This design was run with a modified .lib file in place of the original IHP SG13G2 PDK's. Gate delays, capacitances and power were changed (see the excerpt below), so these are not the results of the original IHP SG13G2. The PDK's .lef, .gds and wire RC files are unchanged.

==> config.mk <==
export PLATFORM = ihp-sg13g2
export DESIGN_NAME = soc_uart_readback
export DESIGN_NICKNAME = d
export VERILOG_FILES = /design/src/rtl/soc_uart_readback.sv
export SDC_FILE = /design/constraint.sdc
export NUM_CORES = 1
export LEC_CHECK = 0
export ABC_CLOCK_PERIOD_IN_PS = 2700
export BUFFER_PORTS_ARGS = -buffer_cell sg13g2_buf_2
export CAP_MARGIN = 20
export CORE_ASPECT_RATIO = 0.9
export CORE_MARGIN = 22
export CORE_UTILIZATION = 50
export DETAILED_ROUTE_END_ITERATION = 6
export LIB_FILES = /design/modified/sg13g2_stdcell_typ_1p20V_25C.lib
export MAX_ROUTING_LAYER = Metal4
export PLACE_DENSITY = 0.7
export REMOVE_ABC_BUFFERS = 1
export SLEW_MARGIN = 20
export SYNTH_ARGS = -nofsm -noshare
export SYNTH_HDL_FRONTEND = slang
export SYNTH_SLANG_ARGS = --single-unit
==> constraint.sdc <==
create_clock -name clk -period 2.7 [get_ports clk]
set_input_delay 0 -clock clk [delete_from_list [all_inputs] [get_ports clk]]
set_output_delay 0 -clock clk [all_outputs]
set_load 0.02 [all_outputs]
==> src/rtl/soc_uart_readback.sv <==
// UART-side memory read bridge: takes an 8-byte read command, fetches words over the
// SoC bus and streams them back with a status byte and trailing CRC-32.
module soc_uart_readback #(
  parameter logic [31:0] MAX_WORDS = 32'd65536
) (
  input  logic        clk,
  input  logic        res,
  input  logic [7:0]  rx_data,
  input  logic        rx_valid,
  output logic        rx_ready,
  input  logic        rx_error,
  output logic [7:0]  tx_data,
  output logic        tx_valid,
  input  logic        tx_ready,
  output logic [31:0] mem_addr,
  output logic        mem_req,
  output logic        mem_write_en,
  output logic [3:0]  mem_byte_en,
  input  logic [31:0] mem_read_data,
  input  logic        mem_valid
);

  localparam logic [31:0] CRC_POLY = 32'hEDB88320;
  localparam logic [31:0] CRC_INIT = 32'hFFFFFFFF;
  localparam logic [7:0]  ST_OK    = 8'h59;
  localparam logic [7:0]  ST_ERR   = 8'hE0;

  typedef enum logic [2:0] {S_HDR, S_STAT, S_MEM, S_TXD, S_TXC, S_ERR} state_t;

  state_t      state_q;
  logic [2:0]  ptr_q;
  logic [55:0] hdr_q;
  logic [31:0] cnt_q;
  logic        reject_q;
  logic [31:0] word_q;
  logic [1:0]  bidx_q;
  logic [31:0] crc_q;
  logic        rx_ready_q;
  logic [7:0]  tx_data_q;
  logic        tx_valid_q;
  logic [31:0] mem_addr_q;
  logic        mem_req_q;

  logic [63:0] hdr_full;
  logic [31:0] hdr_cnt;
  logic [31:0] crc_d;
  logic [31:0] cnt_dec;
  logic        rx_hs;
  logic        tx_hs;

  function automatic logic [31:0] crc_byte(input logic [31:0] c, input logic [7:0] b);
    logic [31:0] r;
    r = c ^ {24'h0, b};
    for (int k = 0; k < 8; k++) begin
      r = r[0] ? ((r >> 1) ^ CRC_POLY) : (r >> 1);
    end
    return r;
  endfunction

  function automatic logic [7:0] byte_sel(input logic [31:0] w, input logic [1:0] i);
    case (i)
      2'd0:    return w[7:0];
      2'd1:    return w[15:8];
      2'd2:    return w[23:16];
      default: return w[31:24];
    endcase
  endfunction

  always_comb begin
    hdr_full = {rx_data, hdr_q};
    hdr_cnt  = (hdr_full[63:32] == 32'd0) ? 32'd1 : hdr_full[63:32];
    crc_d    = crc_byte(crc_q, tx_data_q);
    cnt_dec  = cnt_q - 32'd1;
    rx_hs    = rx_valid && rx_ready_q;
    tx_hs    = tx_valid_q && tx_ready;
  end

  // rx_error pre-empts every state but ERROR; reset pre-empts everything
  always_ff @(posedge clk) begin
    if (!res) begin
      state_q    <= S_HDR;
      ptr_q      <= 3'd0;
      hdr_q      <= 56'd0;
      cnt_q      <= 32'd0;
      reject_q   <= 1'b0;
      word_q     <= 32'd0;
      bidx_q     <= 2'd0;
      crc_q      <= CRC_INIT;
      rx_ready_q <= 1'b0;
      tx_data_q  <= 8'd0;
      tx_valid_q <= 1'b0;
      mem_addr_q <= 32'd0;
      mem_req_q  <= 1'b0;
    end else if (rx_error && state_q != S_ERR) begin
      state_q    <= S_ERR;
      mem_req_q  <= 1'b0;
      rx_ready_q <= 1'b0;
      tx_valid_q <= 1'b1;
      tx_data_q  <= ST_ERR;
    end else begin
      case (state_q)
        S_HDR: begin
          rx_ready_q <= 1'b1;
          if (rx_hs) begin
            hdr_q <= {rx_data, hdr_q[55:8]};
            ptr_q <= ptr_q + 3'd1;
            if (ptr_q == 3'd7) begin
              rx_ready_q <= 1'b0;
              cnt_q      <= hdr_cnt;
              reject_q   <= (hdr_cnt > MAX_WORDS);
              tx_valid_q <= 1'b1;
              tx_data_q  <= (hdr_cnt > MAX_WORDS) ? ST_ERR : ST_OK;
              if (hdr_cnt <= MAX_WORDS) mem_addr_q <= hdr_full[31:0] & 32'hFFFF_FFFC;
              state_q    <= S_STAT;
            end
          end
        end
        S_STAT: begin
          if (tx_hs) begin
            tx_valid_q <= 1'b0;
            if (reject_q) begin
              state_q <= S_HDR;
            end else begin
              mem_req_q <= 1'b1;
              state_q   <= S_MEM;
            end
          end
        end
        S_MEM: begin
          if (mem_valid) begin
            word_q     <= mem_read_data;
            mem_req_q  <= 1'b0;
            bidx_q     <= 2'd0;
            tx_valid_q <= 1'b1;
            tx_data_q  <= mem_read_data[7:0];
            state_q    <= S_TXD;
          end
        end
        S_TXD: begin
          if (tx_hs) begin
            crc_q <= crc_d;
            if (bidx_q == 2'd3) begin
              cnt_q  <= cnt_dec;
              bidx_q <= 2'd0;
              if (cnt_dec != 32'd0) begin
                tx_valid_q <= 1'b0;
                mem_addr_q <= mem_addr_q + 32'd4;
                mem_req_q  <= 1'b1;
                state_q    <= S_MEM;
              end else begin
                tx_data_q <= ~crc_d[7:0];
                state_q   <= S_TXC;
              end
            end else begin
              bidx_q    <= bidx_q + 2'd1;
              tx_data_q <= byte_sel(word_q, bidx_q + 2'd1);
            end
          end
        end
        S_TXC: begin
          if (tx_hs) begin
            if (bidx_q == 2'd3) begin
              crc_q      <= CRC_INIT;
              tx_valid_q <= 1'b0;
              bidx_q     <= 2'd0;
              state_q    <= S_HDR;
            end else begin
              bidx_q    <= bidx_q + 2'd1;
              tx_data_q <= byte_sel(~crc_q, bidx_q + 2'd1);
            end
          end
        end
        default: begin
          rx_ready_q <= 1'b0;
          tx_valid_q <= 1'b1;
          tx_data_q  <= ST_ERR;
        end
      endcase
    end
  end

  assign rx_ready     = rx_ready_q;
  assign tx_data      = tx_data_q;
  assign tx_valid     = tx_valid_q;
  assign mem_addr     = mem_addr_q;
  assign mem_req      = mem_req_q;
  assign mem_write_en = 1'b0;
  assign mem_byte_en  = 4'b1111;

endmodule

==> ihp-sg13g2_excerpts/config.mk <==
# From ihp-sg13g2/config.mk (excerpt)
# A value set with ?= is a default, which the design's own settings replace.
export DONT_USE_CELLS += \
sg13g2_lgcp_1 \
sg13g2_sighold \
sg13g2_slgcp_1 \
sg13g2_dfrbp_2
export IO_PLACER_V ?= Metal2
export IO_PLACER_H ?= Metal3
export CORE_MARGIN ?= 17.5
export PLACE_DENSITY ?= 0.65
export MIN_ROUTING_LAYER    ?= Metal2
export MAX_ROUTING_LAYER    ?= Metal5
==> ihp-sg13g2_excerpts/tech.lef <==
# From ihp-sg13g2/lef/sg13g2_tech.lef (excerpt)
LAYER Metal2
  TYPE ROUTING ;
  DIRECTION VERTICAL ;
  PITCH 0.48 ;
  WIDTH 0.20 ;
END Metal2
LAYER Metal3
  TYPE ROUTING ;
  DIRECTION HORIZONTAL ;
  PITCH 0.42 ;
  WIDTH 0.20 ;
END Metal3
LAYER Metal4
  TYPE ROUTING ;
  DIRECTION VERTICAL ;
  PITCH 0.48 ;
  WIDTH 0.20 ;
END Metal4
LAYER Metal5
  TYPE ROUTING ;
  DIRECTION HORIZONTAL ;
  PITCH 0.42 ;
  WIDTH 0.20 ;
END Metal5
# From ihp-sg13g2/lef/sg13g2_stdcell.lef (excerpt)
SITE CoreSite
  CLASS CORE ;
  SIZE 0.48 BY 3.78 ;
END CoreSite
==> ihp-sg13g2_excerpts/setRC.tcl <==
# From ihp-sg13g2/setRC.tcl (excerpt)
# Resistance in kohm and capacitance in pF, per um of wire. Final timing uses extracted values instead.
set_layer_rc -layer Metal2 -resistance 2.53519E-03 -capacitance 1.69121E-04
set_layer_rc -layer Metal3 -resistance 1.54329E-03 -capacitance 1.82832E-04
set_layer_rc -layer Metal4 -resistance 6.31424E-04 -capacitance 1.66454E-04
set_layer_rc -layer Metal5 -resistance 6.84051E-04 -capacitance 8.57431E-05
set_wire_rc -signal -resistance 2.07259E-03 -capacitance 1.73072E-04
set_wire_rc -clock -resistance 2.48603E-03 -capacitance 1.44812E-04
==> ihp-sg13g2_excerpts/modified/cells.lib <==
/* modified .lib: these are not the original PDK's values */
/* An excerpt, not the whole library; the values are the modified ones that the flow read. Cells:
   for some kinds of gate, the type with the most instances after synthesis (run 1). Some cells of
   the worst setup path after layout (run 1) are included. Some of that path's arcs have their delay
   table, with only the index points near the path's slews and loads. Further tables are examples,
   with their first few index points only. Everything else is left out. */
/* /design/modified/sg13g2_stdcell_typ_1p20V_25C.lib (modified) */
library (sg13g2_stdcell_typ_1p20V_25C) {
  delay_model : table_lookup;
  capacitive_load_unit (1,pf);
  leakage_power_unit : "1pW";
  time_unit : "1ns";
  voltage_unit : "1V";
  input_threshold_pct_fall : 50;
  input_threshold_pct_rise : 50;
  nom_voltage : 1.2;
  output_threshold_pct_fall : 50;
  output_threshold_pct_rise : 50;
  slew_lower_threshold_pct_fall : 20;
  slew_lower_threshold_pct_rise : 20;
  slew_upper_threshold_pct_fall : 80;
  slew_upper_threshold_pct_rise : 80;
  power_lut_template (POWER_7x7ds1) {
    variable_1 : input_transition_time;
    variable_2 : total_output_net_capacitance;
  }
  lu_table_template (TIMING_DELAY_7x7ds1) {
    variable_1 : input_net_transition;
    variable_2 : total_output_net_capacitance;
  }
  power_lut_template (passive_POWER_7x1ds1) {
    variable_1 : input_transition_time;
  }
  cell (sg13g2_a21oi_1) {
    area : 9.072;
    cell_leakage_power : 122.49;
    pin (Y) {
      direction : "output";
      function : "!((A1*A2)+B1)";
      max_capacitance : 0.3;
    }
    pin (A1) {
      direction : "input";
      capacitance : 0.00256183;
    }
    pin (A2) {
      direction : "input";
      capacitance : 0.00259207;
    }
    pin (B1) {
      direction : "input";
      capacitance : 0.00244655;
    }
  }
  cell (sg13g2_a21oi_2) {
    area : 14.5152;
    pin (Y) {
      direction : "output";
      function : "!((A1*A2)+B1)";
      max_capacitance : 0.6;
      timing () {
        related_pin : "A1";
        timing_sense : negative_unate;
        timing_type : combinational;
        cell_rise (TIMING_DELAY_7x7ds1) {
          index_1 ("0.0966, 0.174");
          index_2 ("0.001, 0.0468");
          values ( \
            "0.0942171, 0.29525", \
            "0.112335, 0.333229" \
          );
        }
      }
    }
    pin (A1) {
      direction : "input";
      capacitance : 0.00494108;
    }
    pin (A2) {
      direction : "input";
      capacitance : 0.00516824;
    }
    pin (B1) {
      direction : "input";
      capacitance : 0.00479409;
    }
  }
  cell (sg13g2_and2_1) {
    area : 9.072;
    cell_leakage_power : 275.22;
    pin (X) {
      direction : "output";
      function : "(A*B)";
      max_capacitance : 0.3;
      timing () {
        related_pin : "A";
        timing_sense : positive_unate;
        timing_type : combinational;
        cell_rise (TIMING_DELAY_7x7ds1) {
          index_1 ("0.174, 0.3294, 0.6408");
          index_2 ("0.039, 0.0648, 0.108");
          values ( \
            "0.262134, 0.342543, 0.476531", \
            "0.298564, 0.378559, 0.512655", \
            "0.351165, 0.430854, 0.564076" \
          );
        }
      }
    }
    pin (A) {
      direction : "input";
      capacitance : 0.00261884;
    }
    pin (B) {
      direction : "input";
      capacitance : 0.0026122;
    }
  }
  cell (sg13g2_buf_1) {
    area : 7.2576;
    cell_leakage_power : 122.452;
    pin (X) {
      direction : "output";
      function : "A";
      max_capacitance : 0.3;
      timing () {
        related_pin : "A";
        timing_sense : positive_unate;
        timing_type : combinational;
        cell_rise (TIMING_DELAY_7x7ds1) {
          index_1 ("0.0966, 0.174, 0.3294");
          index_2 ("0.039, 0.0648");
          values ( \
            "0.295099, 0.404976", \
            "0.327945, 0.438007", \
            "0.376665, 0.486229" \
          );
        }
      }
    }
    pin (A) {
      direction : "input";
      capacitance : 0.00235393;
    }
  }
  cell (sg13g2_dfrbpq_1) {
    area : 48.9888;
    cell_leakage_power : 975.086;
    pin (Q) {
      direction : "output";
      function : "IQ";
      max_capacitance : 0.3;
      timing () {
        related_pin : "CLK";
        timing_sense : non_unate;
        timing_type : rising_edge;
        cell_fall (TIMING_DELAY_7x7ds1) {
          index_1 ("0.0186, 0.0966, 0.174");
          index_2 ("0.001, 0.0234");
          values ( \
            "0.148114, 0.200753", \
            "0.184218, 0.236979", \
            "0.20849, 0.261223" \
          );
        }
      }
    }
    pin (CLK) {
      direction : "input";
      capacitance : 0.00276968;
      internal_power () {
        rise_power (passive_POWER_7x1ds1) {
          index_1 ("0.0186, 0.0966, 0.174");
          values ( \
            "0.00983165, 0.00948784, 0.00951134" \
          );
        }
      }
    }
    pin (D) {
      direction : "input";
      capacitance : 0.00141962;
    }
    pin (RESET_B) {
      direction : "input";
      capacitance : 0.00508666;
    }
    ff (IQ,IQN) {
      clear : "RESET_B'";
      clocked_on : "CLK";
      next_state : "D";
    }
  }
  cell (sg13g2_inv_1) {
    area : 5.4432;
    cell_leakage_power : 75.6038;
    pin (Y) {
      direction : "output";
      function : "!(A)";
      max_capacitance : 0.3;
      timing () {
        related_pin : "A";
        timing_sense : negative_unate;
        timing_type : combinational;
        cell_rise (TIMING_DELAY_7x7ds1) {
          index_1 ("0.0186, 0.0966");
          index_2 ("0.001, 0.0234");
          values ( \
            "0.0201534, 0.083199", \
            "0.0390367, 0.124831" \
          );
        }
      }
    }
    pin (A) {
      direction : "input";
      capacitance : 0.00215059;
    }
  }
  cell (sg13g2_mux2_1) {
    area : 18.144;
    cell_leakage_power : 374.435;
    pin (X) {
      direction : "output";
      function : "(!S*A0)+(S*A1)";
      max_capacitance : 0.3;
      timing () {
        related_pin : "A0";
        timing_sense : positive_unate;
        timing_type : combinational;
        cell_rise (TIMING_DELAY_7x7ds1) {
          index_1 ("0.0186, 0.0966, 0.174");
          index_2 ("0.001, 0.0234, 0.039");
          values ( \
            "0.117421, 0.222382, 0.288357", \
            "0.170204, 0.27566, 0.341778", \
            "0.206123, 0.312905, 0.379236" \
          );
        }
      }
    }
    pin (A0) {
      direction : "input";
      capacitance : 0.00211322;
    }
    pin (A1) {
      direction : "input";
      capacitance : 0.0021923;
    }
    pin (S) {
      direction : "input";
      capacitance : 0.00383824;
    }
  }
  cell (sg13g2_nand2_1) {
    area : 7.2576;
    cell_leakage_power : 85.3079;
    pin (Y) {
      direction : "output";
      function : "!(A*B)";
      max_capacitance : 0.3;
    }
    pin (A) {
      direction : "input";
      capacitance : 0.00285707;
    }
    pin (B) {
      direction : "input";
      capacitance : 0.00294834;
    }
  }
  cell (sg13g2_nand4_1) {
    area : 10.8864;
    pin (Y) {
      direction : "output";
      function : "!(A*B*C*D)";
      max_capacitance : 0.3;
      timing () {
        related_pin : "B";
        timing_sense : negative_unate;
        timing_type : combinational;
        cell_fall (TIMING_DELAY_7x7ds1) {
          index_1 ("0.0966, 0.174, 0.3294");
          index_2 ("0.001, 0.0234, 0.039");
          values ( \
            "0.104873, 0.303723, 0.436492", \
            "0.124779, 0.336523, 0.470268", \
            "0.153541, 0.396174, 0.535502" \
          );
        }
      }
    }
    pin (A) {
      direction : "input";
      capacitance : 0.00284232;
    }
    pin (B) {
      direction : "input";
      capacitance : 0.00298024;
    }
    pin (C) {
      direction : "input";
      capacitance : 0.00299878;
    }
    pin (D) {
      direction : "input";
      capacitance : 0.00296935;
    }
  }
  cell (sg13g2_nor2_1) {
    area : 7.2576;
    cell_leakage_power : 146.775;
    pin (Y) {
      direction : "output";
      function : "!(A+B)";
      max_capacitance : 0.3;
      internal_power () {
        related_pin : "B";
        rise_power (POWER_7x7ds1) {
          index_1 ("0.0186, 0.0966");
          index_2 ("0.001, 0.0234");
          values ( \
            "0.00167468, 0.00198792", \
            "0.00161214, 0.00179802" \
          );
        }
      }
    }
    pin (A) {
      direction : "input";
      capacitance : 0.00218929;
    }
    pin (B) {
      direction : "input";
      capacitance : 0.00210172;
    }
  }
  cell (sg13g2_nor4_1) {
    area : 10.8864;
    pin (Y) {
      direction : "output";
      function : "!(A+B+C+D)";
      max_capacitance : 0.3;
      timing () {
        related_pin : "A";
        timing_sense : negative_unate;
        timing_type : combinational;
        cell_rise (TIMING_DELAY_7x7ds1) {
          index_1 ("0.0186, 0.0966");
          index_2 ("0.001, 0.0234");
          values ( \
            "0.158742, 0.524165", \
            "0.193391, 0.559882" \
          );
        }
      }
    }
    pin (A) {
      direction : "input";
      capacitance : 0.00215046;
    }
    pin (B) {
      direction : "input";
      capacitance : 0.00216216;
    }
    pin (C) {
      direction : "input";
      capacitance : 0.00214008;
    }
    pin (D) {
      direction : "input";
      capacitance : 0.00203946;
    }
  }
  cell (sg13g2_o21ai_1) {
    area : 9.072;
    cell_leakage_power : 136.771;
    pin (Y) {
      direction : "output";
      function : "!((A1+A2)*B1)";
      max_capacitance : 0.3;
      timing () {
        related_pin : "A1";
        timing_sense : negative_unate;
        timing_type : combinational;
        cell_rise (TIMING_DELAY_7x7ds1) {
          index_1 ("0.0186, 0.0966, 0.174");
          index_2 ("0.001, 0.0234");
          values ( \
            "0.0802098, 0.268352", \
            "0.114418, 0.307238", \
            "0.136661, 0.340518" \
          );
        }
      }
      internal_power () {
        related_pin : "B1";
        rise_power (POWER_7x7ds1) {
          index_1 ("0.0186, 0.0966, 0.174");
          index_2 ("0.001, 0.0234, 0.039");
          values ( \
            "0.00157079, 0.00204713, 0.00204006", \
            "0.00142854, 0.00182821, 0.00186435", \
            "0.00156606, 0.00169404, 0.00182051" \
          );
        }
      }
    }
    pin (A1) {
      direction : "input";
      capacitance : 0.0034727;
    }
    pin (A2) {
      direction : "input";
      capacitance : 0.00344082;
    }
    pin (B1) {
      direction : "input";
      capacitance : 0.00330592;
    }
  }
  cell (sg13g2_or2_1) {
    area : 9.072;
    cell_leakage_power : 117.193;
    pin (X) {
      direction : "output";
      function : "(A+B)";
      max_capacitance : 0.3;
      timing () {
        related_pin : "A";
        timing_sense : positive_unate;
        timing_type : combinational;
        cell_rise (TIMING_DELAY_7x7ds1) {
          index_1 ("0.0186, 0.0966, 0.174");
          index_2 ("0.001, 0.0234, 0.039");
          values ( \
            "0.0603124, 0.130905, 0.177378", \
            "0.100078, 0.17123, 0.21776", \
            "0.125722, 0.197804, 0.244291" \
          );
        }
      }
    }
    pin (A) {
      direction : "input";
      capacitance : 0.00199969;
    }
    pin (B) {
      direction : "input";
      capacitance : 0.00186067;
    }
  }
  cell (sg13g2_tiehi) {
    area : 7.2576;
    cell_leakage_power : 59.2274;
    pin (L_HI) {
      direction : "output";
      function : "1";
    }
  }
  cell (sg13g2_xnor2_1) {
    area : 14.5152;
    cell_leakage_power : 373.953;
    pin (Y) {
      direction : "output";
      function : "!(A^B)";
      max_capacitance : 0.3;
      timing () {
        related_pin : "A";
        timing_sense : non_unate;
        timing_type : combinational;
        cell_rise (TIMING_DELAY_7x7ds1) {
          index_1 ("0.0186, 0.0966, 0.174");
          index_2 ("0.001, 0.0234, 0.039");
          values ( \
            "0.0489565, 0.167773, 0.248712", \
            "0.073744, 0.196725, 0.277991", \
            "0.0891425, 0.22173, 0.303699" \
          );
        }
      }
    }
    pin (A) {
      direction : "input";
      capacitance : 0.00410391;
    }
    pin (B) {
      direction : "input";
      capacitance : 0.00371447;
    }
  }
}
The following results are with the modified .lib, not the original.
==> Use of the excerpt's cells after synthesis (run 1) <==
{ "synth_cells_by_type": {"columns": ["cell", "count", "total_area_um2"], "rows": [
  ["dfrbpq_1", 192, 9405.8],
  ["nor2_1", 169, 1226.5],
  ["o21ai_1", 143, 1297.3],
  ["nand2_1", 128, 929.0],
  ["a21oi_1", 118, 1070.5],
  ["buf_1", 63, 457.2],
  ["xnor2_1", 57, 827.4],
  ["and2_1", 56, 508.0],
  ["mux2_1", 45, 816.5],
  ["inv_1", 30, 163.3],
  ["nor4_1", 20, 217.7],
  ["nand4_1", 14, 152.4],
  ["or2_1", 12, 108.9],
  ["a21oi_2", 2, 29.0],
  ["tiehi", 1, 7.3],
  ["types not in the excerpt (24)", 301, 3666.8],
  ["all cells", 1351, 20883.6]
]} }

==> Cell delays on the worst setup path of the routed design (run 1) <==
Loads are pin plus wire capacitance. Wire resistance can move a delay away from a plain table lookup.
{ "layout_launch": {"path_kind": "register to register", "launch_clock_arrival_ns": 0.6248} }
{ "layout_arcs": {"columns": ["cell", "arc", "edges", "wire_delay_in_ns", "input_slew_ns", "fanout", "load_pF", "arc_delay_ns"], "rows": [
  ["dfrbpq_1", "CLK->Q", "rise->fall", 0.0000, 0.0431, 4, 0.0161, 0.1950],
  ["nor4_1", "A->Y", "fall->rise", 0.0001, 0.0551, 1, 0.0096, 0.3148],
  ["nand4_1", "B->Y", "rise->fall", 0.0002, 0.2927, 3, 0.0140, 0.2831],
  ["a21o_1", "A2->X", "fall->fall", 0.0002, 0.2263, 5, 0.0328, 0.3553],
  ["a21oi_2", "A1->Y", "fall->rise", 0.0003, 0.1604, 4, 0.0273, 0.2339],
  ["and2_1", "A->X", "rise->rise", 0.0006, 0.2046, 8, 0.0491, 0.3000],
  ["buf_1", "A->X", "rise->rise", 0.0012, 0.2309, 8, 0.0425, 0.3602],
  ["nand2b_1", "B->Y", "rise->fall", 0.0002, 0.2732, 1, 0.0033, 0.1105],
  ["a221oi_1", "B1->Y", "fall->rise", 0.0000, 0.0674, 1, 0.0018, 0.1666]
]} }
{ "layout_path_end": {"arrival_time_ns": 2.9468, "t_required_ns": 3.1862, "slack_ns": 0.2393} }

The following results are with the modified .lib, not the original.
==> out/qor.txt, run 1 <==
CLOCKING
--------------------------------------------------------------------------------------------------------
TritonCTS Buffers                                                                                     49
Root cell of the clock tree                                                                        buf_8
Clock insertion delay at the later pin of the skew report                                        0.64 ns
Post-CTS clock slew at the launch and capture registers of the worst setup and hold paths        0.04 ns
CTS sink count                                                                                       192
CTS H-tree depth                                                                                       5
Clock Path Buffers                                                                                     3
Post-CTS Setup Repair Bufs                                                                             0
Clock tree from TritonCTS                                                                           done

LAYOUT
--------------------------------------------------------------------------------------------------------
Antenna diodes                                                                                         0
Post-synthesis to final-layout area growth                                                         20.6%
Fin nets                                                                                           1,788
Final core area utilization                                                                        60.8%
Area used by multi-input combinational logic                                                  0.0102 mm²
Share of layout cells above drive strength 1                                                       8.79%
Cell area after layout                                                                        0.0252 mm²
Total area of sequential cells                                                               0.00941 mm²
Layout filler cell count                                                                           2,174

WORST SETUP PATH
--------------------------------------------------------------------------------------------------------
Cell chain of the critical path                                                             nor4_1, nand4_1, a21o_1, a21oi_2, and2_1, buf_1, nand2b_1, a221oi_1
CP Data Required Time                                                                            3.19 ns
Critical Path End Type                                                                          register
Longest individual stage delay on the worst path                                                 0.36 ns
Slack of the worst reg-to-reg path                                                               0.24 ns
Startpoint-to-endpoint class of the critical path                                                reg2reg
Register-to-Register Path Depth                                                                        8
Maximum fanout along the worst path                                                                    8
Critical register-to-register path startpoint                                               hdr_q[42]$_SDFFE_PN0P_
Startpoint class of the critical path                                                           register
Critical R2R Capture                                                                        mem_addr[12]$_SDFFE_PN0P_
CP max-delay cell                                                                                 a21o_1
Crit path arrival time                                                                           2.95 ns

STA
--------------------------------------------------------------------------------------------------------
Achievable Freq                                                                                  406 MHz
Count of final hold-check violations                                                                   0
Final-report max-slew violation count                                                                  0
Final setup violation count                                                                            0
Tightest slew margin relative to the limit                                                         76.7%
Final critical-path share of the clock period                                                      91.1%
Max-fanout violation count                                                                             1
Setup repair after global routing missed its margin                                                false
Actual transition at the worst max-transition pin                                               0.585 ns
Final setup skew                                                                               0.0119 ns
Worst hold margin                                                                               0.189 ns
Clock period minus final worst setup slack                                                       2.46 ns

SYNTH
--------------------------------------------------------------------------------------------------------
Synthesized instance count                                                                         1,351
Sequential area share after synthesis                                                              45.0%
Warnings from Yosys                                                                                    1
Most common library cells after synthesis                                                   192 x dfrbpq_1, 169 x nor2_1, 143 x o21ai_1
Cell with the most instances after synthesis                                                    dfrbpq_1
Dominant synthesized flop cell                                                                  dfrbpq_1
Syn Std Cell Area                                                                             0.0209 mm²
Most area-consuming cells after synthesis                                                   dfrbpq_1 45%, o21ai_1 6.2%, nor2_1 5.9%, a21oi_1 5.1%, nand2_1 4.4%
Fraction of synthesized cell area taken by the top area cell type                                  45.0%
Synthesized flop and latch total                                                                     192
Cell type with the largest total area after synthesis                                           dfrbpq_1
Synthesized area per cell                                                                       15.5 µm²
Distinct cell type count after synthesis                                                              39

ROUTE
--------------------------------------------------------------------------------------------------------
Total via count after detailed routing                                                            10,300
Routed length on Metal3                                                                        19,300 µm
Top routing layer in use                                                                          Metal4
DR DRC count                                                                                           0
Wire per inst                                                                                    24.9 µm
Post-route Metal2 wirelength                                                                   22,700 µm
Detailed-router iteration count before antenna repair                                                  4
Number of antenna-violating nets in the routed design                                                  0
Wire length reported by the detailed router                                                    43,400 µm
Vias per cell                                                                                       5.91
Metal4 wire len                                                                                  1450 µm
DRC violation total after the first TritonRoute iteration                                            635

GLOBAL ROUTING
--------------------------------------------------------------------------------------------------------
Global-route wire length before repair                                                         69,200 µm
Via count of the first global-routing pass                                                        10,600
Remaining global-route overflow                                                                        0
Global Route Usage Sum                                                                             12.8%
Initial antenna violation count                                                                        0
Pin count of the biggest net entering global routing                                                  17

PLACE
--------------------------------------------------------------------------------------------------------
IO Port Bufs                                                                                          86
Gpl congestion                                                                                     0.656
HPWL after DPL                                                                                 33,200 µm
Area after DPL                                                                                0.0229 mm²

RUN STATUS
--------------------------------------------------------------------------------------------------------
Outcome                                                                                     finished with violations
Violated checks                                                                             fanout limit

POWER AND IR DROP
--------------------------------------------------------------------------------------------------------
Worst VDD drop                                                                                   5.94 mV
Leakage                                                                                          1320 nW
Power density of the placed cells                                                             246 mW/mm²

FLOORPLANNING
--------------------------------------------------------------------------------------------------------
Die Span X                                                                                        259 µm
Die Area                                                                                      0.0617 mm²
Count of standard-cell rows                                                                           51
N_taps                                                                                                 0
Num ports                                                                                             94
Core region area                                                                              0.0415 mm²
Die height                                                                                        238 µm
Initial standard-cell utilization of the core                                                      50.4%

MIN PATH
--------------------------------------------------------------------------------------------------------
Cell depth of the worst min-delay path                                                                 4
Hold Startpoint                                                                             mem_read_data[10]
Worst Hold Class                                                                                  in2reg
Hold Crit Endpoint                                                                          word_q[10]$_SDFFE_PN0P_

RUN
--------------------------------------------------------------------------------------------------------
Max-capacitance violation count                                                                        0

==> cell families (layout without fill, tap and decap cells) <==
logic type	after synthesis	in the layout	synth area share (%)
and+or+nand+nor	541	541	22.2
AOI/OAI and AO/OA	340	340	15.8
DFF	192	192	45.0
buffers and inverters	146	338	6.12
xor gates and xnor gates	76	76	5.28
muxes	54	54	5.55
other	2	199	0.0695
==> critical path, delay by kind of cell (launching register included) <==
kind,cells,cell delay (ns)
flops,1,0.19
simple gates,4,1.00
compound gates,3,0.76
buf+inv,1,0.36
==> how the worst max path moves through the flow <==
| stage | from | endpoint | cells after the start |
|---|---|---|---|
| 3_5_place_dp | hdr_q[42]$_SDFFE_PN0P_ | mem_addr[26]$_SDFFE_PN0P_ | 8 |
| 6_report | hdr_q[42]$_SDFFE_PN0P_ | mem_addr[12]$_SDFFE_PN0P_ | 8 |
| 3_3_place_gp | hdr_q[42]$_SDFFE_PN0P_ | mem_addr[26]$_SDFFE_PN0P_ | 8 |
| 4_1_cts | hdr_q[42]$_SDFFE_PN0P_ | mem_addr[26]$_SDFFE_PN0P_ | 8 |
| 5_1_grt | hdr_q[42]$_SDFFE_PN0P_ | mem_addr[12]$_SDFFE_PN0P_ | 8 |
| 2_1_floorplan | state_q[1]$_SDFFE_PP0P_ | tx_data[7]$_SDFFE_PN0P_ | 6 |
==> state kept, by name, indices dropped and copies added, names as in the netlist <==
register and count:
hdr_q 54, cnt_q 32, crc_q 32, mem_addr 30, word_q 24, tx_data 8
ptr_q 3, state_q 3, bidx_q 2, mem_req 1, reject_q 1, rx_ready 1
tx_valid 1
==> power by group <==
part	internal [mW]	total, mW	switching [mW]
clock network	1.42	2.32	0.894
registers	3.38	3.39	0.0182
logic	0.189	0.483	0.293
==> final cells by class <==
cell class	count	area share, %
multi-input combinational	1011	40.4
sequential	192	37.3
tie	199	5.73
timing repair buffer	258	9.86
inverter	31	0.677
clock buffer	49	5.97
==> timing repair <==
action,in CTS,in global routing
endpoints found under the hold margin,73,0
hold buffers,47,0
gates resized for setup,0,1
setup endpoints to repair,0,1
==> stage by stage <==
step | power, mW | setup TNS, ns | instances | setup slack (ns)
4_1_cts | 6.21 | 0 | 1740 | 0.175
3_5_place_dp | 3.88 | 0 | 1644 | 0.228
3_3_place_gp | 3.87 | 0 | 1644 | 0.292
2_1_floorplan | 3.73 | -89.98 | 1433 | -0.930
6_report | 6.19 | 0 | 1740 | 0.239
5_1_grt | 6.39 | 0 | 1740 | 0.0212
==> cells in the final DEF, fill, tap and decap left out, types with 20 or more instances in the layout <==
cell type	n
nand2b_1	41
dlygate4sd3_1	47
and2_1	56
tiehi	196
nor4_1	20
o21ai_1	143
nor2_1	169
inv_1	30
nor3_1	36
xnor2_1	57
mux2_1	45
buf_8	34
dfrbpq_1	192
buf_2	90
a22oi_1	51
nand2_1	128
buf_1	119
a21oi_1	118
==> metal layers <==
metal | global-route usage (%) | vias up
Metal2 | 23.1 | 4649
Metal1 | - | 5391
Metal3 | 14.6 | 248
Metal4 | 0.294 | 0
Metal5 | - | -
Note: power is estimated with default switching activity, not from simulation.
==> run 2: changes to the inputs <==
--- a/config.mk
+++ b/config.mk
@@ -11,6 +11,7 @@
 export CORE_ASPECT_RATIO = 0.9
 export CORE_MARGIN = 22
 export CORE_UTILIZATION = 50
+export CTS_BUF_LIST = sg13g2_buf_16
 export DETAILED_ROUTE_END_ITERATION = 6
 export LIB_FILES = /design/modified/sg13g2_stdcell_typ_1p20V_25C.lib
 export MAX_ROUTING_LAYER = Metal4
The following results are with the modified .lib, not the original.
==> run 2 against run 1 <==
The run still ends with fanout limit unresolved. Routed wire length increased by 0.34%. Clock power increased by 35%. Sequential cell count unchanged. Global-route usage about the same. Cell count decreased by 0.40%.
==> out/qor.txt, run 2 (same netlist as run 1, synthesis figures left out) <==
PLACE
--------------------------------------------------------------------------------------------------------
IO Port Bufs                                                                                          86   unchanged
HPWL after DPL                                                                                 33,200 µm   unchanged
Area after DPL                                                                                0.0229 mm²   unchanged
Inst Count DP                                                                                      1,644   unchanged
Setup slack after placement                                                                     0.228 ns   unchanged
Gpl congestion                                                                                     0.656   unchanged

LAYOUT
--------------------------------------------------------------------------------------------------------
Leading cell type in the layout, fill and taps excluded                                            tiehi   unchanged
Max reg flops                                                                                         54   unchanged
Fin nets                                                                                           1,781   was 1,788
Final instance count without filler cells                                                          1,733   was 1,740
Antenna diodes                                                                                         0   unchanged
Share of layout cells above drive strength 1                                                       8.83%   was 8.79%
Cell area after layout                                                                        0.0258 mm²   was 0.0252 mm²
Layout filler cell count                                                                           2,105   was 2,174
Top register by number of flip-flops                                                               hdr_q   unchanged
Top Registers                                                                               hdr_q: 54 flops, cnt_q: 32 flops, crc_q: 32 flops   unchanged
Most frequent cells in the layout                                                           196 x tiehi, 192 x dfrbpq_1, 169 x nor2_1   unchanged
Final core area utilization                                                                        62.2%   was 60.8%
Total area of sequential cells                                                               0.00941 mm²   unchanged
Post-synthesis to final-layout area growth                                                         23.5%   was 20.6%
Area used by multi-input combinational logic                                                  0.0102 mm²   unchanged

ROUTE
--------------------------------------------------------------------------------------------------------
Vias per cell                                                                                       5.94   was 5.91
Number of antenna-violating nets in the routed design                                                  0   unchanged
Total via count after detailed routing                                                            10,300   about the same
DR DRC count                                                                                           0   unchanged
DRC violation total after the first TritonRoute iteration                                            653   was 635
Detailed-router iteration count before antenna repair                                                  5   was 4
Wire per inst                                                                                    25.1 µm   was 24.9 µm
Wire length reported by the detailed router                                                    43,500 µm   was 43,400 µm

STA
--------------------------------------------------------------------------------------------------------
Clock period minus final worst setup slack                                                       2.46 ns   about the same
Tightest slew margin relative to the limit                                                         77.0%   was 76.7%
Actual transition at the worst max-transition pin                                               0.578 ns   was 0.585 ns
Max-fanout violation count                                                                             1   unchanged
Setup repair after global routing missed its margin                                                false   unchanged
Worst path setup slack after routing                                                            0.241 ns   was 0.239 ns
Final setup violation count                                                                            0   unchanged
Final setup skew                                                                              0.00821 ns   was 0.0119 ns
Achievable Freq                                                                                  407 MHz   was 406 MHz
Sum of negative setup slack                                                                         0 ns   unchanged
Final-report max-slew violation count                                                                  0   unchanged
Count of final hold-check violations                                                                   0   unchanged
Final critical-path share of the clock period                                                      91.1%   about the same
Worst hold margin                                                                              0.0637 ns   was 0.189 ns

GLOBAL ROUTING
--------------------------------------------------------------------------------------------------------
Remaining global-route overflow                                                                        0   unchanged
Initial antenna violation count                                                                        0   unchanged
Global-route wire length before repair                                                         69,300 µm   was 69,200 µm
Pin count of the biggest net entering global routing                                                  17   unchanged
Via count of the first global-routing pass                                                        10,600   about the same
Global Route Usage Sum                                                                             12.8%   about the same

FLOORPLANNING
--------------------------------------------------------------------------------------------------------
N_taps                                                                                                 0   unchanged
Count of standard-cell rows                                                                           51   unchanged
Die Span X                                                                                        259 µm   unchanged
Die Area                                                                                      0.0617 mm²   unchanged
Initial standard-cell utilization of the core                                                      50.4%   unchanged
Num ports                                                                                             94   unchanged
Die height                                                                                        238 µm   unchanged
Core region area                                                                              0.0415 mm²   unchanged

CLOCKING
--------------------------------------------------------------------------------------------------------
CTS H-tree depth                                                                                       5   unchanged
Root cell of the clock tree                                                                       buf_16   was buf_8
Post-CTS clock slew at the launch and capture registers of the worst setup and hold paths        0.04 ns   about the same
Clock insertion delay at the later pin of the skew report                                        0.49 ns   was 0.64 ns
Clock Path Buffers                                                                                     3   unchanged
Clock tree from TritonCTS                                                                           done   unchanged
CTS sink count                                                                                       192   unchanged
TritonCTS Buffers                                                                                     49   unchanged

MIN PATH
--------------------------------------------------------------------------------------------------------
Worst Hold Class                                                                                  in2reg   unchanged

POWER AND IR DROP
--------------------------------------------------------------------------------------------------------
Post-layout total power                                                                          7.03 mW   was 6.19 mW
Leakage                                                                                          1310 nW   was 1320 nW
Power density of the placed cells                                                             272 mW/mm²   was 246 mW/mm²
Worst VDD drop                                                                                   7.33 mV   was 5.94 mV

WORST SETUP PATH
--------------------------------------------------------------------------------------------------------
Startpoint-to-endpoint class of the critical path                                                reg2reg   unchanged
Maximum fanout along the worst path                                                                    8   unchanged
CP Data Required Time                                                                            3.05 ns   was 3.19 ns
Startpoint class of the critical path                                                           register   unchanged
Crit path arrival time                                                                           2.81 ns   was 2.95 ns
Critical Path End Type                                                                          register   unchanged

RUN
--------------------------------------------------------------------------------------------------------
Max-capacitance violation count                                                                        0   unchanged

RUN STATUS
--------------------------------------------------------------------------------------------------------
Outcome                                                                                     finished with violations   unchanged
Violated checks                                                                             fanout limit   unchanged

run 2: cell types whose count changed in the layout (fill, tap and decap cells not counted):
| cell | before | now |
|---|---|---|
| buf_16 | 16 | 49 |
| buf_8 | 34 | 1 |
| dlygate4sd3_1 | 47 | 40 |
run 2: timing repair:
| item | 4_1_cts | 5_1_grt |
|---|---|---|
| hold endpoints to repair | 51 | 0 |
| setup buffers | 0 | 0 |
| hold buffers | 40 | 0 |
| gates resized for setup | 0 | 1 |
| endpoints found under the setup margin | 0 | 1 |
run 2: worst paths after layout:
| check | startpoint | end | slack (ns) | depth (start not counted) |
|---|---|---|---|---|
| setup / recovery | state_q[1]$_SDFFE_PP0P_ | cnt_q[28]$_SDFFE_PN0P_ | 0.24 | 9 |
| hold / removal | mem_read_data[5] | tx_data[5]$_SDFFE_PN0P_ | 0.06 | 5 |
| setup reg to reg | state_q[1]$_SDFFE_PP0P_ | cnt_q[28]$_SDFFE_PN0P_ | 0.24 | 9 |
| hold reg to reg | hdr_q[22]$_SDFFE_PN0P_ | hdr_q[22]$_SDFFE_PN0P_ | 0.32 | 2 |
run 2: area by class of cell:
| type | instances | area share [%] |
|---|---|---|
| multi-input combinational | 1011 | 39.5 |
| sequential | 192 | 36.5 |
| timing repair buffer | 251 | 9.19 |
| clock buffer | 49 | 8.61 |
| tie | 199 | 5.60 |
| inverter | 31 | 0.661 |
run 2: routing by layer:
metal / vias to the layer above / track usage, % / routed length [µm]
Metal1: 5386 / - / -
Metal2: 4648 / 22.9 / 22600
Metal3: 252 / 14.8 / 19500
Metal4: 0 / 0.217 / 1400
Metal5: - / - / 0
run 2: critical path, stage by stage, from the launching register on:
cell      delay [ns]
dfrbpq_1        0.21
buf_1           0.23
nor4_1          0.37
nor2_1          0.13
nor2b_1         0.43
buf_2           0.38
buf_1           0.27
nand2_1         0.10
a22oi_1         0.14
nor2_1          0.08
run 2: power breakdown:
part / switching (mW) / internal [mW]
sequential: 0.0184 / 3.39
clock: 1.04 / 2.10
combinational: 0.295 / 0.186
==> run 3: changes to the inputs <==
--- a/config.mk
+++ b/config.mk
@@ -8,7 +8,6 @@
 export ABC_CLOCK_PERIOD_IN_PS = 2700
 export BUFFER_PORTS_ARGS = -buffer_cell sg13g2_buf_2
 export CAP_MARGIN = 20
-export CORE_ASPECT_RATIO = 0.9
 export CORE_MARGIN = 22
 export CORE_UTILIZATION = 50
 export CTS_BUF_LIST = sg13g2_buf_16
The following results are with the modified .lib, not the original.
==> run 3 against run 2 <==
The run still ends with fanout limit unresolved. Clock skew up 0.0016 ns. Clock-buffer cell count unchanged. Sequential power about the same. Worst setup slack worse by 0.019 ns. Sequential share of layout area decreased by 0.17 points. Cell count increased by 0.69%. Design area is 0.46% higher. First-iteration DRC count decreased by 25%. Total power about the same. Register-to-register slack improved by 0.02 ns. Non-clock buffer count increased by 12. Critical endpoint is now mem_addr[26]$_SDFFE_PN0P_. Largest cell class unchanged. Largest power group unchanged.
==> out/qor.txt, run 3 (same netlist as run 1, synthesis figures left out) <==
WORST SETUP PATH
--------------------------------------------------------------------------------------------------------
Cell chain of the critical path                                                             dlygate4sd3_1, buf_2, nor3_1, nand4_1, a21o_1, a21oi_2, and2_1, buf_1, a21oi_1, nor3_1   was buf_1, nor4_1, nor2_1, nor2b_1, buf_2, buf_1, nand2_1, a22oi_1, nor2_1
Startpoint class of the critical path                                                          input pin   was register
Slack of the worst reg-to-reg path                                                               0.26 ns   was 0.24 ns
Worst setup path startpoint                                                                   rx_data[5]   was state_q[1]$_SDFFE_PP0P_
Cell family with the largest share of critical-path delay                                   simple AND/OR/NAND/NOR gates   unchanged
Critical Path End Type                                                                          register   unchanged
Startpoint-to-endpoint class of the critical path                                                 in2reg   was reg2reg
Maximum fanout along the worst path                                                                    8   unchanged
Critical register-to-register path startpoint                                               hdr_q[50]$_SDFFE_PN0P_   was state_q[1]$_SDFFE_PP0P_
Buffers plus inverters on the worst setup path                                                         3   unchanged
CP Data Required Time                                                                            3.05 ns   about the same
Most common cell on crit path                                                                     nor3_1
CP max-delay cell                                                                           dlygate4sd3_1   was nor2b_1
Crit path arrival time                                                                           2.83 ns   was 2.81 ns
Longest individual stage delay on the worst path                                                 0.55 ns   was 0.43 ns

LAYOUT
--------------------------------------------------------------------------------------------------------
Leading cell type in the layout, fill and taps excluded                                            tiehi   unchanged
Final core area utilization                                                                        63.4%   was 62.2%
Top Registers                                                                               hdr_q: 54 flops, cnt_q: 32 flops, crc_q: 32 flops   unchanged
Fin nets                                                                                           1,793   was 1,781
Post-synthesis to final-layout area growth                                                         24.1%   was 23.5%
Max reg flops                                                                                         54   unchanged
Top register by number of flip-flops                                                               hdr_q   unchanged
Antenna diodes                                                                                         0   unchanged
Most frequent cells in the layout                                                           196 x tiehi, 192 x dfrbpq_1, 169 x nor2_1   unchanged
Share of layout cells above drive strength 1                                                       9.11%   was 8.83%

POWER AND IR DROP
--------------------------------------------------------------------------------------------------------
Power density of the placed cells                                                             271 mW/mm²   was 272 mW/mm²
Worst VDD drop                                                                                   6.18 mV   was 7.33 mV
Leakage                                                                                          1260 nW   was 1310 nW

ROUTE
--------------------------------------------------------------------------------------------------------
Post-route Metal2 wirelength                                                                   22,300 µm   was 22,600 µm
Detailed-router iteration count before antenna repair                                                  5   unchanged
Routed length on Metal3                                                                        20,300 µm   was 19,500 µm
Vias per cell                                                                                       5.94   about the same
DR DRC count                                                                                           0   unchanged
Number of antenna-violating nets in the routed design                                                  0   unchanged
DRC violation total after the first TritonRoute iteration                                            492   was 653
Total via count after detailed routing                                                            10,400   was 10,300
Wire length reported by the detailed router                                                    43,600 µm   was 43,500 µm
Wire per inst                                                                                    25.0 µm   was 25.1 µm
Metal4 wire len                                                                                  1120 µm   was 1400 µm

FLOORPLANNING
--------------------------------------------------------------------------------------------------------
Core region area                                                                              0.0409 mm²   was 0.0415 mm²
Count of standard-cell rows                                                                           53   was 51
Die height                                                                                        248 µm   was 238 µm
Die Area                                                                                      0.0617 mm²   about the same
Num ports                                                                                             94   unchanged
Initial standard-cell utilization of the core                                                      51.1%   was 50.4%
Die Span X                                                                                        248 µm   was 259 µm
N_taps                                                                                                 0   unchanged

CLOCKING
--------------------------------------------------------------------------------------------------------
CTS H-tree depth                                                                                       5   unchanged
Post-CTS Setup Repair Bufs                                                                             0   unchanged
Clock insertion delay at the later pin of the skew report                                        0.49 ns   about the same
TritonCTS Buffers                                                                                     49   unchanged
Clock tree from TritonCTS                                                                           done   unchanged
Root cell of the clock tree                                                                       buf_16   unchanged
CTS sink count                                                                                       192   unchanged
Clock Path Buffers                                                                                     3   unchanged
Post-CTS clock slew at the launch and capture registers of the worst setup and hold paths        0.03 ns   was 0.04 ns

STA
--------------------------------------------------------------------------------------------------------
Final setup skew                                                                              0.00978 ns   was 0.00821 ns
Setup repair after global routing missed its margin                                                false   unchanged
Final critical-path share of the clock period                                                      91.8%   was 91.1%
Achievable Freq                                                                                  404 MHz   was 407 MHz
Worst path setup slack after routing                                                            0.223 ns   was 0.241 ns
Actual transition at the worst max-transition pin                                               0.591 ns   was 0.578 ns
Max-fanout violation count                                                                             1   unchanged
Final-report max-slew violation count                                                                  0   unchanged
Clock period minus final worst setup slack                                                       2.48 ns   was 2.46 ns
Count of final hold-check violations                                                                   0   unchanged
Final setup violation count                                                                            0   unchanged
Tightest slew margin relative to the limit                                                         76.4%   was 77.0%

GLOBAL ROUTING
--------------------------------------------------------------------------------------------------------
Global-route wire length before repair                                                         69,300 µm   about the same
Remaining global-route overflow                                                                        0   unchanged
Pin count of the biggest net entering global routing                                                  17   unchanged
Global Route Usage Sum                                                                             13.0%   was 12.8%
Initial antenna violation count                                                                        0   unchanged
Via count of the first global-routing pass                                                        10,700   was 10,600

MIN PATH
--------------------------------------------------------------------------------------------------------
Worst Hold Class                                                                                  in2reg   unchanged
Hold Startpoint                                                                             mem_read_data[7]   was mem_read_data[5]

PLACE
--------------------------------------------------------------------------------------------------------
Gpl congestion                                                                                     0.630   was 0.656
IO Port Bufs                                                                                          86   unchanged
Setup slack after placement                                                                     0.302 ns   was 0.228 ns
HPWL after DPL                                                                                 33,300 µm   was 33,200 µm

RUN STATUS
--------------------------------------------------------------------------------------------------------
Violated checks                                                                             fanout limit   unchanged
Outcome                                                                                     finished with violations   unchanged

RUN
--------------------------------------------------------------------------------------------------------
Max-capacitance violation count                                                                        0   unchanged

[run 3: changes by cell type in the layout (fill, tap and decap cells not counted)]
cell           delta
buf_4             +2
buf_2             +4
buf_1             +5
dlygate4sd3_1     +1
[run 3: layout make-up]
class / instances / area, µm²
multi-input cells: 1011 / 10200
clock buffers: 49 / 2220
tie cells: 199 / 1440
flip-flops and latches: 192 / 9410
repair buffers: 263 / 2490
inverters: 31 / 171
fillers: 2096 / 14900
[run 3: report_power, final]
group | total [mW] | internal (mW) | switching (mW)
clock | 3.14 | 2.10 | 1.04
sequential | 3.40 | 3.39 | 0.0167
combinational | 0.482 | 0.188 | 0.294
total | 7.03 | 5.67 | 1.35
[run 3: routing by layer]
metal	vias up	global-route usage [%]	part of all wire (%)
Metal1	5401	-	-
Metal2	4728	22.8	51
Metal3	241	15.5	46
Metal5	-	-	0
Metal4	0	0.0638	2.6
[run 3: final timing paths]
check | end | depth (start not counted)
worst min register to register | reject_q$_SDFFE_PN0P_ | 2
worst min-delay path | tx_data[7]$_SDFFE_PN0P_ | 6
worst max register to register | mem_addr[26]$_SDFFE_PN0P_ | 8
worst max-delay path | mem_addr[26]$_SDFFE_PN0P_ | 10
[run 3: through the flow]
stage / std cells / hold WS, ns / cell area, µm² / power (mW) / TNS [ns]
3_5_place_dp: 1655 / 0.233 / 23000 / 3.87 / 0
4_1_cts: 1745 / 0.0278 / 25900 / 7.04 / 0
2_1_floorplan: 1433 / 0.0653 / 21200 / 3.73 / -89.98
6_report: 1745 / 0.0728 / 25900 / 7.03 / 0
5_1_grt: 1745 / 0.0459 / 25900 / 7.22 / 0
3_3_place_gp: 1655 / 0.227 / 23000 / 3.87 / 0
[run 3: timing repair]
| action | CTS | global route |
|---|---|---|
| endpoints found under the hold margin | 51 | 0 |
| hold buffers | 41 | 0 |
| gates resized for setup | 0 | 0 |
[run 3: tightest hold or removal path: stages]
cell and delay, ns:
buf_2 0.08, nand2_1 0.05, o21ai_1 0.06, a22oi_1 0.09, nand4_1 0.08, and3_1 0.14
